===== src/rtl/config_memory_unit.sv =====
// Configuration store: shadows each written word and commits it to the active
// configuration after a settling delay; also owns the system key.
module config_memory_unit #(
  parameter int unsigned APPLY_DELAY = 4,
  parameter logic [34:0] CFG_INIT    = 35'h0,
  parameter logic [1:0]  KEY_INIT    = 2'b10
) (
  input  logic        clk,
  input  logic        arst,
  input  logic        write_en,
  input  logic [34:0] configin,
  input  logic        key_load,
  input  logic [1:0]  new_key,
  output logic [1:0]  syskey,
  output logic [34:0] configout,
  output logic        busy,
  output logic        applied,
  output logic [7:0]  wr_count,
  output logic [1:0]  dbg_state
);

  localparam int unsigned CFG_W = 35;
  localparam int unsigned CNT_W = 8;

  localparam logic [1:0] IDLE = 2'b01;
  localparam logic [1:0] HOLD = 2'b10;
  localparam logic [1:0] DONE = 2'b11;

  localparam logic [CNT_W-1:0] TIMER_LOAD = CNT_W'(APPLY_DELAY - 1);
  localparam logic [CNT_W-1:0] CNT_MAX    = {CNT_W{1'b1}};

  logic [1:0]       state_q;
  logic [1:0]       state_d;
  logic [CFG_W-1:0] shadow;
  logic [CNT_W-1:0] timer;
  logic             commit_c;
  logic             key_ok_c;

  // A write always wins over an expiring timer.
  assign commit_c = (state_q == HOLD) && !write_en && (timer == '0);
  assign key_ok_c = (state_q == IDLE) && !write_en && key_load;

  always_ff @(posedge clk or posedge arst) begin
    if (arst) state_q <= IDLE;
    else      state_q <= state_d;
  end

  always_comb begin
    state_d = state_q;
    if (write_en) begin
      state_d = HOLD;
    end else begin
      case (state_q)
        IDLE:    state_d = IDLE;
        HOLD:    state_d = (timer == '0) ? DONE : HOLD;
        DONE:    state_d = IDLE;
        default: state_d = IDLE;
      endcase
    end
  end

  // Shadow, settling timer and write counter.
  always_ff @(posedge clk or posedge arst) begin
    if (arst) begin
      shadow   <= '0;
      timer    <= '0;
      wr_count <= '0;
    end else if (write_en) begin
      shadow <= configin;
      timer  <= TIMER_LOAD;
      if (wr_count != CNT_MAX) wr_count <= wr_count + CNT_W'(1);
    end else if (state_q == HOLD && timer != '0) begin
      timer <= timer - CNT_W'(1);
    end
  end

  // Active configuration and system key.
  always_ff @(posedge clk or posedge arst) begin
    if (arst) begin
      configout <= CFG_INIT;
      syskey    <= KEY_INIT;
    end else begin
      if (commit_c) configout <= shadow;
      if (key_ok_c) syskey <= new_key;
    end
  end

  assign busy      = (state_q == HOLD);
  assign applied   = (state_q == DONE);
  assign dbg_state = state_q;

endmodule


===== config.mk =====
export PLATFORM = asap7
export DESIGN_NAME = config_memory_unit
export DESIGN_NICKNAME = d
export VERILOG_FILES = /design/src/rtl/config_memory_unit.sv
export SDC_FILE = /design/constraint.sdc
export NUM_CORES = 1
export LEC_CHECK = 0
export ABC_CLOCK_PERIOD_IN_PS = 380
export BUFFER_PORTS_ARGS = -buffer_cell BUFx2_ASAP7_75t_R
export CORE_MARGIN = 1.5
export CORE_UTILIZATION = 50
export CORNER = TC
export CTS_BUF_LIST = BUFx8_ASAP7_75t_R
export DETAILED_ROUTE_END_ITERATION = 16
export GPL_TIMING_DRIVEN = 0
export PLACE_DENSITY = 0.84
export SETUP_SLACK_MARGIN = 10.0
export SYNTH_ARGS = -nofsm -noshare
export SYNTH_HDL_FRONTEND = slang
export SYNTH_SLANG_ARGS = --single-unit

===== constraint.sdc =====
# times in ps, capacitances in fF
create_clock -name clk -period 380 [get_ports clk]
set_input_delay 19 -clock clk [delete_from_list [all_inputs] [get_ports clk]]
set_output_delay 19 -clock clk [all_outputs]
set_load 2 [all_outputs]

# Word level (Yosys, flattened, before mapping)
# Cells that the tools add are included.
# classes
n_eq_ne	4
n_mux	5
n_reduce_logical	10
add_sub_neg	2
# ops
op	n
8-bit 2-to-1 mux	2
8-bit by 1-bit adder with 8-bit output, second input constant	1
8-bit zero test	1
8-bit inequality test, second input constant	1
8-bit nonzero test	1
8-bit by 1-bit subtractor with 8-bit output, second input constant	1
1-bit logical AND	5
2-bit equality test, second input constant	2
2-bit 2-to-1 mux	2
2-bit by 1-bit equality test with 1-bit output, second input constant	1
2-bit AND reduction	1
2-bit nonzero test	1
1-bit zero test	1
1-bit 2-to-1 mux	1
# totals
out_inout_bits	49
in_bits	41
ff_bits	90
wordCells	27

# Depth between registers and ports, before layout
# Gate-level depths: netlist of the first run.
# logic_depth
word_depth	4
mapped_depth	6
mapped_depth_nobuf	4

# Worst setup path before layout of the first run
# OpenSTA, ideal clock, no wires.
# synth_timing
kind	reg2reg
from	register timer[1]
to	register configout[10]
t_arrival_ps	240.3
setup_ps	24.0
period_less_slack_ps	264.3
stages_incl_launch_ff	7
slack_ps	115.7
n_path_buf	2
required_ps	356.0
path_cell_list	DFFASRHQNx1 > NAND3x2 > OR5x1 > BUFx6f > BUFx3 > OA21x2 > AOI21x1
# synth_via
elab_chain_len	2
# synth_rtl
element	line_no	text
start: declaration	35	logic [CNT_W-1:0] timer;
start signal: assignment	73	timer <= timer - CNT_W'(1);
8-bit zero test	40	assign commit_c = (state_q == HOLD) && !write_en && (timer == '0);
1-bit logical AND	40	
end signal: assignment	83	if (commit_c) configout <= shadow;
end: declaration	15	output logic [34:0] configout,
# No other way between the ends.
# A chain may end at the register's enable or synchronous reset.

# Worst setup path in the final report of the first run
# layout_timing
from	register timer[1]
to	register configout[4]
# Same word-level chain as after synthesis.

==> impl_metrics.toml, run 1 <==
[status]
outcome = "finished clean"

[clock_network]
clock_sinks = 90
clk_pin_slew_ps = 18
htreeDepth = 3
clock_latency_ps = 56
clockBufferDepth = 2
cts_tree = "built"
clock-root-buffer = "BUFx8"
cts_inserted_buffers = 9

[worst_setup_path]
max_stage_delay_ps = 88
critPathRequiredTime_ps = 415
r2r_cells = 6
cp-end-kind = "flip-flop"
critPathMaxFanout = 10
cpMaxStageDelayCell = "DFFASRHQNx1"
cp_cell_sequence = "NAND3x2 > OR5x1 > BUFx6f > BUFx3 > OA21x2 > AOI21x1"
worstSetupStartpointType = "flip-flop"
worstPathArrival_ps = 321
crit_type = "flip-flop to flip-flop"

[detailed_routing]
wire_per_inst_um = 1.72
drtPass1Iterations = 3
drtIter0Drc = 82
drcViolationCount = 0
vias = 4165
vias_per_cell = 6.06
ant_nets = 0
drt-total-wl_mm = 1.18

[synth]
yosys_warnings = 1
synth_top_cell_area_share_pct = 56.6
synthesis.area_um2 = 60.3
ys_types = 29
synth_top_area_cell = "DFFASRHQNx1"
synth_seq_area_share_pct = 56.6
synth_xor_area_share_pct = 0.532
synth_comb_area_leader = "compound AO/OA/AOI/OAI gates"
avgSynthCellArea_um2 = 0.163
synthAdderAreaFrac_pct = 0
synth-seq-cells = 90
synth.area.top_cells = "DFFASRHQNx1 (57%), OA21x2 (13%), AOI21x1 (7.7%)"
yosys.area_share.simple_pct = 12.1
synth-compound-area-share_pct = 23.1
netlist_instances = 371

[pwr]
net-switching-power_uw = 345
finalPower_uw = 1000
power.share.clock_pct = 19.8
intPower_uw = 655
powerDensity_nw_per_um2 = 12700
p_leak_nw = 57.6
seq_power_share_pct = 42.9
p_sw_share_pct = 34.5
ir_drop_mv = 6.95
p_comb_share_pct = 37.3

[timing]
max_slew_margin_pct = 67.4
finalMaxSlewViolations = 0
fin_setup_tns_ps = 0
fin_crit_ps = 286
fin_crit_sh_pct = 75.2
final-setup-viol-count = 0
worst_pin_slew_ps = 104
grt_setup_unrepaired = "false"
hold_violations = 0
max_freq_mhz = 3500
finalClockSkew_ps = 4.62

[final_layout]
final_nets = 643
syn_to_final_growth_pct = 30.8
multi_input_area_um2 = 21.6
final_area_um2 = 78.9
diodes = 0
final_core_util_pct = 66.6
nFillCells = 610
regArea_um2 = 34.1
drive_gt1_share_pct = 42.5

[global_route]
grt-ovfl-total = 0
grt_use_m2_pct = 16.7
use_m4_pct = 3.48
grt_start_max_net_pins = 37
use_m3_pct = 15.0
grt-busiest-layer = "M2"
grt_pass1_wl_mm = 1.95
grt_use_total_pct = 7.63
grt_pass1_vias = 4048

[placed_design]
portBuffers = 88
post_dp_cell_area_um2 = 73.6
place.gp.congestion = 0.522
dp_hpwl_um = 878

[floorplan]
die_width_um = 14.0
rows = 40
start_util_pct = 50.9
die-area_um2 = 195
io_pins = 90
die_y_um = 14.0
core_um2 = 118

[min_path]
hold_depth = 3
min_path_type = "input pin to flip-flop"

[flow_run]
cap_violations = 0
[sequential cells by signal, summed over array words and instances, names as in the netlist]
signal     flops
configout     35
dbg_state      2
shadow        35
syskey         2
timer          8
wr_count       8
[area by class of cell]
type	instances	area share, %
plain buffers	19	2.64
clock buffers	11	2.44
clock inverters	5	0.425
inverters	56	3.18
multi-input cells	205	27.4
flip-flops and latches	90	43.3
well taps	80	2.96
tie cells	90	4.99
repair buffers	131	12.7
[layout by cell type (no fill, tap or decap)]
cell type    Yosys  final
NAND3x2          1      1
OR4x1            6      6
DFFASRHQNx1     90     90
AND2x2           5      5
BUFx8            0     11
NOR2x2           1      1
BUFx16f          0      2
TIEHIx1          1     90
AO211x2          1      1
NOR2x1           4      4
BUFx12f          3      3
BUFx2           11    140
BUFx6f           1      1
AOI21x1         40     40
OA21x2          76     76
OR3x1            4      4
OAI21x1          2      2
INVx2            2      4
AND4x1           3      3
NAND2x1         40     40
BUFx3            4      4
AND3x1           7      7
AO31x2           1      1
AOI211x1         1      1
AO21x1           5      5
XNOR2x2          2      2
OA31x2           1      1
INVx1           54     53
NAND2x2          1      1
OR5x1            2      2
INVx3            0      4
NAND3x1          2      2
[timing repair]
item | 4_1_cts | 5_1_grt
hold buffers | 41 | 0
setup endpoints to repair | 0 | 0
gates resized for setup | 0 | 0
setup buffers | 0 | 0
hold endpoints to repair | 64 | 0
[synth_stat cells]
cell type,n
XNOR2x2,2
AND4x1,3
NAND2x1,40
AOI211x1,1
NAND3x2,1
OA21x2,76
OAI21x1,2
NAND3x1,2
AO31x2,1
BUFx3,4
OR3x1,4
OA31x2,1
INVx2,2
BUFx2,11
OR4x1,6
AO21x1,5
NAND2x2,1
NOR2x2,1
OR5x1,2
BUFx6f,1
AO211x2,1
AND2x2,5
AOI21x1,40
TIEHIx1,1
DFFASRHQNx1,90
AND3x1,7
INVx1,54
NOR2x1,4
BUFx12f,3
[routing by layer]
layer  vias to the layer above  wire [µm]
M7                           -          0
M1                        1580          -
M3                         274        573
M2                        2261        415
M6                           0          0
M5                           0         42
M4                          50        153
[path summary, 6_finish.rpt]
path,from,endpoint,slack (ps)
max,timer[1],configout[4],94
min reg2reg,shadow[14],configout[14],55
max reg2reg,timer[1],configout[4],94
min,configin[17],shadow[17],2
min in group asynchronous,arst,shadow[18],14
max in group asynchronous,arst,syskey[1],274
[cells by family after synthesis]
family                    Yosys count
other                               1
AOI/OAI and AO/OA                 127
buffers and inverters              75
DFF                                90
and+or+nand+nor                    76
xor gates and xnor gates            2
[through the flow]
stage,setup WS (ps),hold slack (ps),instances
after floorplan,15.8,29.5,460
after global placement,-82.8,42.5,628
after detailed placement,95.9,40.1,630
after CTS,96.8,2.40,687
after global routing,85.5,0.284,687
final,94.1,2.32,687
[worst max-delay path: cells and delay by family (launching register included)]
family / cells / cell delay, ps
AO/OA/AOI/OAI: 2 / 41
AND/OR/NAND/NOR: 2 / 78
flip-flops: 1 / 88
buffers and inverters: 2 / 55
[power by group through the flow]
stage          Clock [mW]  Combinational (mW)  Sequential (mW)
3_3_place_gp            0               0.361            0.435
5_1_grt             0.209               0.394            0.435
2_1_floorplan           0               0.269            0.427
6_report            0.198               0.373            0.429
3_5_place_dp            0               0.368            0.435
4_1_cts             0.200               0.377            0.429
No activity file was read; power rests on OpenSTA's default activity.
==> run 2, diff against run 1 <==
- ABC_AREA: not set -> 1
- ABC_CLOCK_PERIOD_IN_PS: 380 -> 240
- PLACE_DENSITY: 0.84 -> 0.86
- clock period: 380 -> 240 ps (I/O delays scaled with it)
==> run 2 against run 1 <==
The flow now finishes with violations (negative setup slack); register-to-register slack got worse by 97 ps; worst hold slack improved by 2.2 ps; clock power increased by 59%; routed wire length increased by 17%; critical endpoint is now configout[21].
==> impl_metrics.toml, run 2 <==
[pwr]
ir_drop_mv = 7.25
p_leak_nw = 68.5
powerDensity_nw_per_um2 = 21600
finalPower_mw = 2.05

[global_route]
grt-ovfl-total = 0
grt_pass1_vias = 4831
grt_use_total_pct = 8.18
grt_start_max_net_pins = 48
grt_pass1_wl_mm = 2.28

[synth]
synth_xor_area_share_pct = 1.18
yosysMostFrequentCell = "INVx1"
yosys.area_share.simple_pct = 24.4
synth.area.top_cells = "DFFASRHQNx1 (50%), NOR2x1 (11%), NOR3x1 (8.5%)"
synth-seq-cells = 90
synth_top_cell_area_share_pct = 50.2
async_flop_share_pct = 100
synth_top_area_cell = "DFFASRHQNx1"
netlist_instances = 465
yosys_warnings = 1
ys_types = 29
synth_seq_area_share_pct = 50.2
synthAdderAreaFrac_pct = 0
synth_common_cells = "INVx1 (95), DFFASRHQNx1 (90), NOR2x1 (84)"
synth_comb_area_leader = "simple AND/OR/NAND/NOR gates"
synth-compound-area-share_pct = 14.6
avgSynthCellArea_um2 = 0.146
synthesis.area_um2 = 68.0
synth_flop_cell = "DFFASRHQNx1"

[timing]
fin_crit_ps = 242
worst_pin_slew_ps = 69.5
fin_crit_sh_pct = 101
max_freq_mhz = 4130
finalClockSkew_ps = 3.49
hold_violations = 0
finalMaxSlewViolations = 0
setup_slack_ps = -2.42
final-setup-viol-count = 3
grt_setup_unrepaired = "true"
max_slew_margin_pct = 78.3

[final_layout]
final_core_util_pct = 72.2
diodes = 0
final_common_cell = "BUFx2"
drive_gt1_share_pct = 34.9
regArea_um2 = 34.1
syn_to_final_growth_pct = 39.9
top_regs = "configout (35), shadow (35)"
final_nets = 803
multi_input_area_um2 = 27.9
nFillCells = 588
layout_common_cells = "BUFx2 (176), INVx1 (93), DFFASRHQNx1 (90), TIEHIx1 (90), NOR2x1 (82)"

[placed_design]
portBuffers = 88
dp_hpwl_um = 980
place.gp.congestion = 0.536

[clock_network]
cts_inserted_buffers = 9
clock_sinks = 90
clockBufferDepth = 2
cts_tree = "built"
clock_latency_ps = 55
htreeDepth = 3
clk_pin_slew_ps = 17
clock-root-buffer = "BUFx8"

[worst_setup_path]
critPathRequiredTime_ps = 275
crit_type = "flip-flop to flip-flop"
cp-end-kind = "flip-flop"
worstSetupStartpointType = "flip-flop"
critPathMaxFanout = 10
worstPathArrival_ps = 277
r2r_cells = 4

[floorplan]
core_um2 = 132
start_util_pct = 51.6
die_y_um = 14.7
io_pins = 90
die-area_um2 = 215
rows = 42
die_width_um = 14.7

[flow_run]
cap_violations = 0

[detailed_routing]
wl_m3_um = 750
drcViolationCount = 0
wire_per_inst_um = 1.63
ant_nets = 0
drtIter0Drc = 92
drt-total-wl_mm = 1.39
wl_m2_um = 472
drtPass1Iterations = 3
vias_per_cell = 5.77
vias = 4912
routed-wl-m4_um = 116

[min_path]
hold_depth = 3
min_path_type = "input pin to flip-flop"

[status]
outcome = "finished with violations"
violations = "negative setup slack"
==> run 2: cell count changes in the layout (fill, tap and decap cells not counted), moves of 7 or more <==
| cell | previous run | this run |
|---|---|---|
| AO21x1 | 5 | 38 |
| BUFx12f | 3 | 11 |
| BUFx2 | 140 | 176 |
| BUFx3 | 4 | 20 |
| BUFx6f | 1 | 8 |
| INVx1 | 53 | 93 |
| NAND2x1 | 40 | 14 |
| NOR2x1 | 4 | 82 |
| NOR3x1 | 0 | 34 |
| OA21x2 | 76 | 1 |
| OAI21x1 | 2 | 14 |
==> run 2: per-layer routing <==
layer	GRT usage (%)	part of all wire, %	up-vias
M7	0	0	-
M3	18.4	54	282
M5	2.40	3.3	0
M1	-	-	1914
M4	2.04	8.4	56
M6	0	0	0
M2	16.7	34	2660
==> run 2: cells by family after synthesis <==
logic type / after synthesis
flops: 90
compound gates: 93
xor+xnor: 5
buf+inv: 123
simple gates: 153
other cells: 1
==> run 2: where the power goes <==
group	internal [mW]	switching [mW]	total (mW)
sequential	0.609	0.0738	0.682
clock	0.162	0.152	0.314
combinational	0.474	0.580	1.05
==> run 2: area by class of cell <==
| class | instances | share of cell area [%] |
|---|---|---|
| multi-input combinational | 251 | 29.3 |
| tap | 84 | 2.58 |
| inverter | 100 | 4.83 |
| clock buffer | 11 | 2.02 |
| clock inverter | 5 | 0.353 |
| timing repair inverter | 1 | 0.123 |
| sequential | 90 | 35.9 |
| buffer | 23 | 3.13 |
| tie | 90 | 4.14 |
| timing repair buffer | 196 | 17.6 |
==> run 2: metrics by stage <==
stage               setup TNS (ps)  hold slack (ps)  setup WS (ps)  cell area, µm²  std cells
floorplan                     -999             19.1          -32.6            72.0        554
global placement             -1689             35.7          -51.1            80.9        726
detailed placement           -1839             36.0          -57.3            81.8        728
CTS                              0             1.68           1.35            94.4        847
global route                  -170             1.85          -8.61            95.1        851
finish                       -4.36             4.50          -2.42            95.1        851
==> run 2: critical path, cell delays in order (launching register included) <==
cell and delay (ps):
DFFASRHQNx1 71, NAND2x2 42, BUFx2 56, NOR3x1 33, NOR2x1 17
==> run 2: timing repair <==
item,CTS,global route
gates resized for setup,48,5
endpoints found under the setup margin,47,36
hold buffers,77,0
cloned,6,0
setup buffers,20,4
hold endpoints to repair,84,0
pin swaps,5,9
==> run 2: worst paths after layout <==
path,from,slack [ps],endpoint
hold reg to reg,wr_count[7],63,wr_count[7]
setup reg to reg,timer[7],-2,configout[21]
hold / removal,key_load,4,syskey[0]
setup / recovery,timer[7],-2,configout[21]
min in group asynchronous,arst,13,shadow[13]
max in group asynchronous,arst,150,dbg_state[0]
==> run 3, diff against run 2 <==
--- a/config.mk
+++ b/config.mk
@@ -10,4 +10,6 @@
 export BUFFER_PORTS_ARGS = -buffer_cell BUFx2_ASAP7_75t_R
+export CELL_PAD_IN_SITES_DETAIL_PLACEMENT = 1
+export CELL_PAD_IN_SITES_GLOBAL_PLACEMENT = 2
 export CORE_MARGIN = 1.5
-export CORE_UTILIZATION = 50
+export CORE_UTILIZATION = 35
 export CORNER = TC
@@ -16,3 +18,3 @@
 export GPL_TIMING_DRIVEN = 0
-export PLACE_DENSITY = 0.86
+export PLACE_DENSITY = 0.89
 export SETUP_SLACK_MARGIN = 10.0
==> constraint.sdc (replaced) <==
# times in ps, capacitances in fF
create_clock -name clk -period 240 [get_ports clk]
set_input_delay 24 -clock clk [delete_from_list [all_inputs] [get_ports clk]]
set_output_delay 24 -clock clk [all_outputs]
set_load 2 [all_outputs]
==> run 3 against run 2 <==
Sequential power barely moved; critical path depth rose by 3; clock skew fell by 0.41 ps; die area rose by 33%; highest routed layer unchanged; critical path type unchanged; count of clock-buffer cells in the layout did not move; the run still ends with negative setup slack unresolved; maximum frequency fell by 1.0%.
==> impl_metrics.toml, run 3 (synthesis results as in run 2) <==
[final_layout]
top_regs = "configout (35), shadow (35)"
layout_common_cells = "BUFx2 (138), INVx1 (95), DFFASRHQNx1 (90), TIEHIx1 (90), NOR2x1 (82)"
final_common_cell = "BUFx2"
final_nets = 771
instances_no_fill = 836
final_core_util_pct = 48.6
syn_to_final_growth_pct = 36.7
diodes = 0
drive_gt1_share_pct = 32.4
final_area_um2 = 92.9

[pwr]
intPower_mw = 1.24
net-switching-power_uw = 817
p_leak_nw = 63.7
p_sw_share_pct = 39.7
ir_drop_mv = 5.47
powerDensity_nw_per_um2 = 22100
power.share.clock_pct = 14.9
finalPower_mw = 2.06
seq_power_share_pct = 33.1
p_comb_share_pct = 52.0

[clock_network]
clk_pin_slew_ps = 17
clockBufferDepth = 2
htreeDepth = 3
cts_tree = "built"
cts_inserted_buffers = 9
clock_latency_ps = 54
clock_sinks = 90
clock-root-buffer = "BUFx8"

[global_route]
grt_use_total_pct = 6.37
grt_pass1_vias = 4763
grt_start_max_net_pins = 46
grt_pass1_wl_mm = 2.37
grt-ovfl-total = 0

[detailed_routing]
drcViolationCount = 0
vias = 4682
drtIter0Drc = 53
ant_nets = 0
vias_per_cell = 5.60
drtPass1Iterations = 4
drt-total-wl_mm = 1.47
wire_per_inst_um = 1.76

[worst_setup_path]
cp_common_cell = "BUFx6f"
cp-end-kind = "flip-flop"
crit_type = "flip-flop to flip-flop"
worstPathArrival_ps = 281
cp_cell_sequence = "NAND2x2 > NOR2x2 > BUFx6f > NAND3x2 > BUFx6f > NOR3x1 > NOR2x1"
cp.depth = 7
reg2reg_from = "timer[1]"
startpoint = "timer[1]"
cp-endpoint = "configout[24]"
reg2reg_slack_ps = -5
worstSetupStartpointType = "flip-flop"
critPathMaxFanout = 5
cp_top_family = "simple AND/OR/NAND/NOR gates"
critPathRequiredTime_ps = 276
r2r_cells = 7
r2r_end = "configout[24]"
path_buf_inv = 2
max_stage_delay_ps = 71
cpMaxStageDelayCell = "DFFASRHQNx1"

[status]
violations = "negative setup slack"
outcome = "finished with violations"

[floorplan]
core_um2 = 191
die-area_um2 = 287
die_width_um = 16.9
start_util_pct = 35.6
io_pins = 90
die_y_um = 16.9
rows = 51

[placed_design]
place_ws_ps = -59.2
portBuffers = 88
dp_hpwl_mm = 1.05
place.gp.congestion = 0.524
placed_cells = 746
post_dp_cell_area_um2 = 82.3

[timing]
max_freq_mhz = 4080
grt_setup_unrepaired = "true"
fin_setup_tns_ps = -46.7
setup_slack_ps = -4.89
finalClockSkew_ps = 3.08
max_slew_margin_pct = 80.0
worst_pin_slew_ps = 64.2
finalMaxSlewViolations = 0
hold_violations = 0
fin_hold_ws_ps = 2.46
fin_crit_ps = 245
fin_crit_sh_pct = 102
final-setup-viol-count = 19

[min_path]
min_path_type = "input pin to asynchronous set/reset pin"

[flow_run]
cap_violations = 0
[run 3: repair_timing]
action	in CTS	in global routing
gates cloned	4	2
setup buffers	20	10
hold buffers	40	0
setup endpoints to repair	47	44
hold endpoints to repair	62	0
resized for setup	24	26
pin swaps	7	11
[run 3: power by group through the flow]
stage	Clock, mW	Combinational [mW]	Sequential (mW)
after floorplan	0	0.633	0.692
after detailed placement	0	0.843	0.702
after global placement	0	0.826	0.699
after CTS	0.314	0.976	0.682
final	0.307	1.07	0.680
after global routing	0.326	1.13	0.687
[run 3: worst min path at each step]
stage,end,depth (start not counted),start
after floorplan,shadow[0],1,configin[0]
after global placement,shadow[27],2,configin[27]
after detailed placement,syskey[0],2,arst
after CTS,syskey[0],4,arst
after global routing,syskey[0],4,arst
final,syskey[0],4,arst
[run 3: metal layers]
metal  up-vias  routed length (µm)  global-route usage, %
M1        1849                   -                      -
M4          58                  85                   1.60
M7           -                   0                      0
M5           0                  61                   2.23
M3         184                 753                   13.3
M2        2591                 570                   14.0
M6           0                   0                      0
[run 3: area by class of cell]
cell class	instances	area [µm²]
fillers	1309	98.2
flip-flops and latches	90	34.1
multi-input cells	252	28.6
repair buffers	164	14.0
inverters	100	4.55
tie cells	90	3.94
well taps	102	2.97
plain buffers	23	2.64
clock buffers	11	1.92
clock inverters	4	0.233
[run 3: worst register-to-register path: cells and delay by family, from the launching register on]
family,cells,stage delay (ps)
buffers and inverters,2,53
and+or+nand+nor,5,103
DFF,1,71
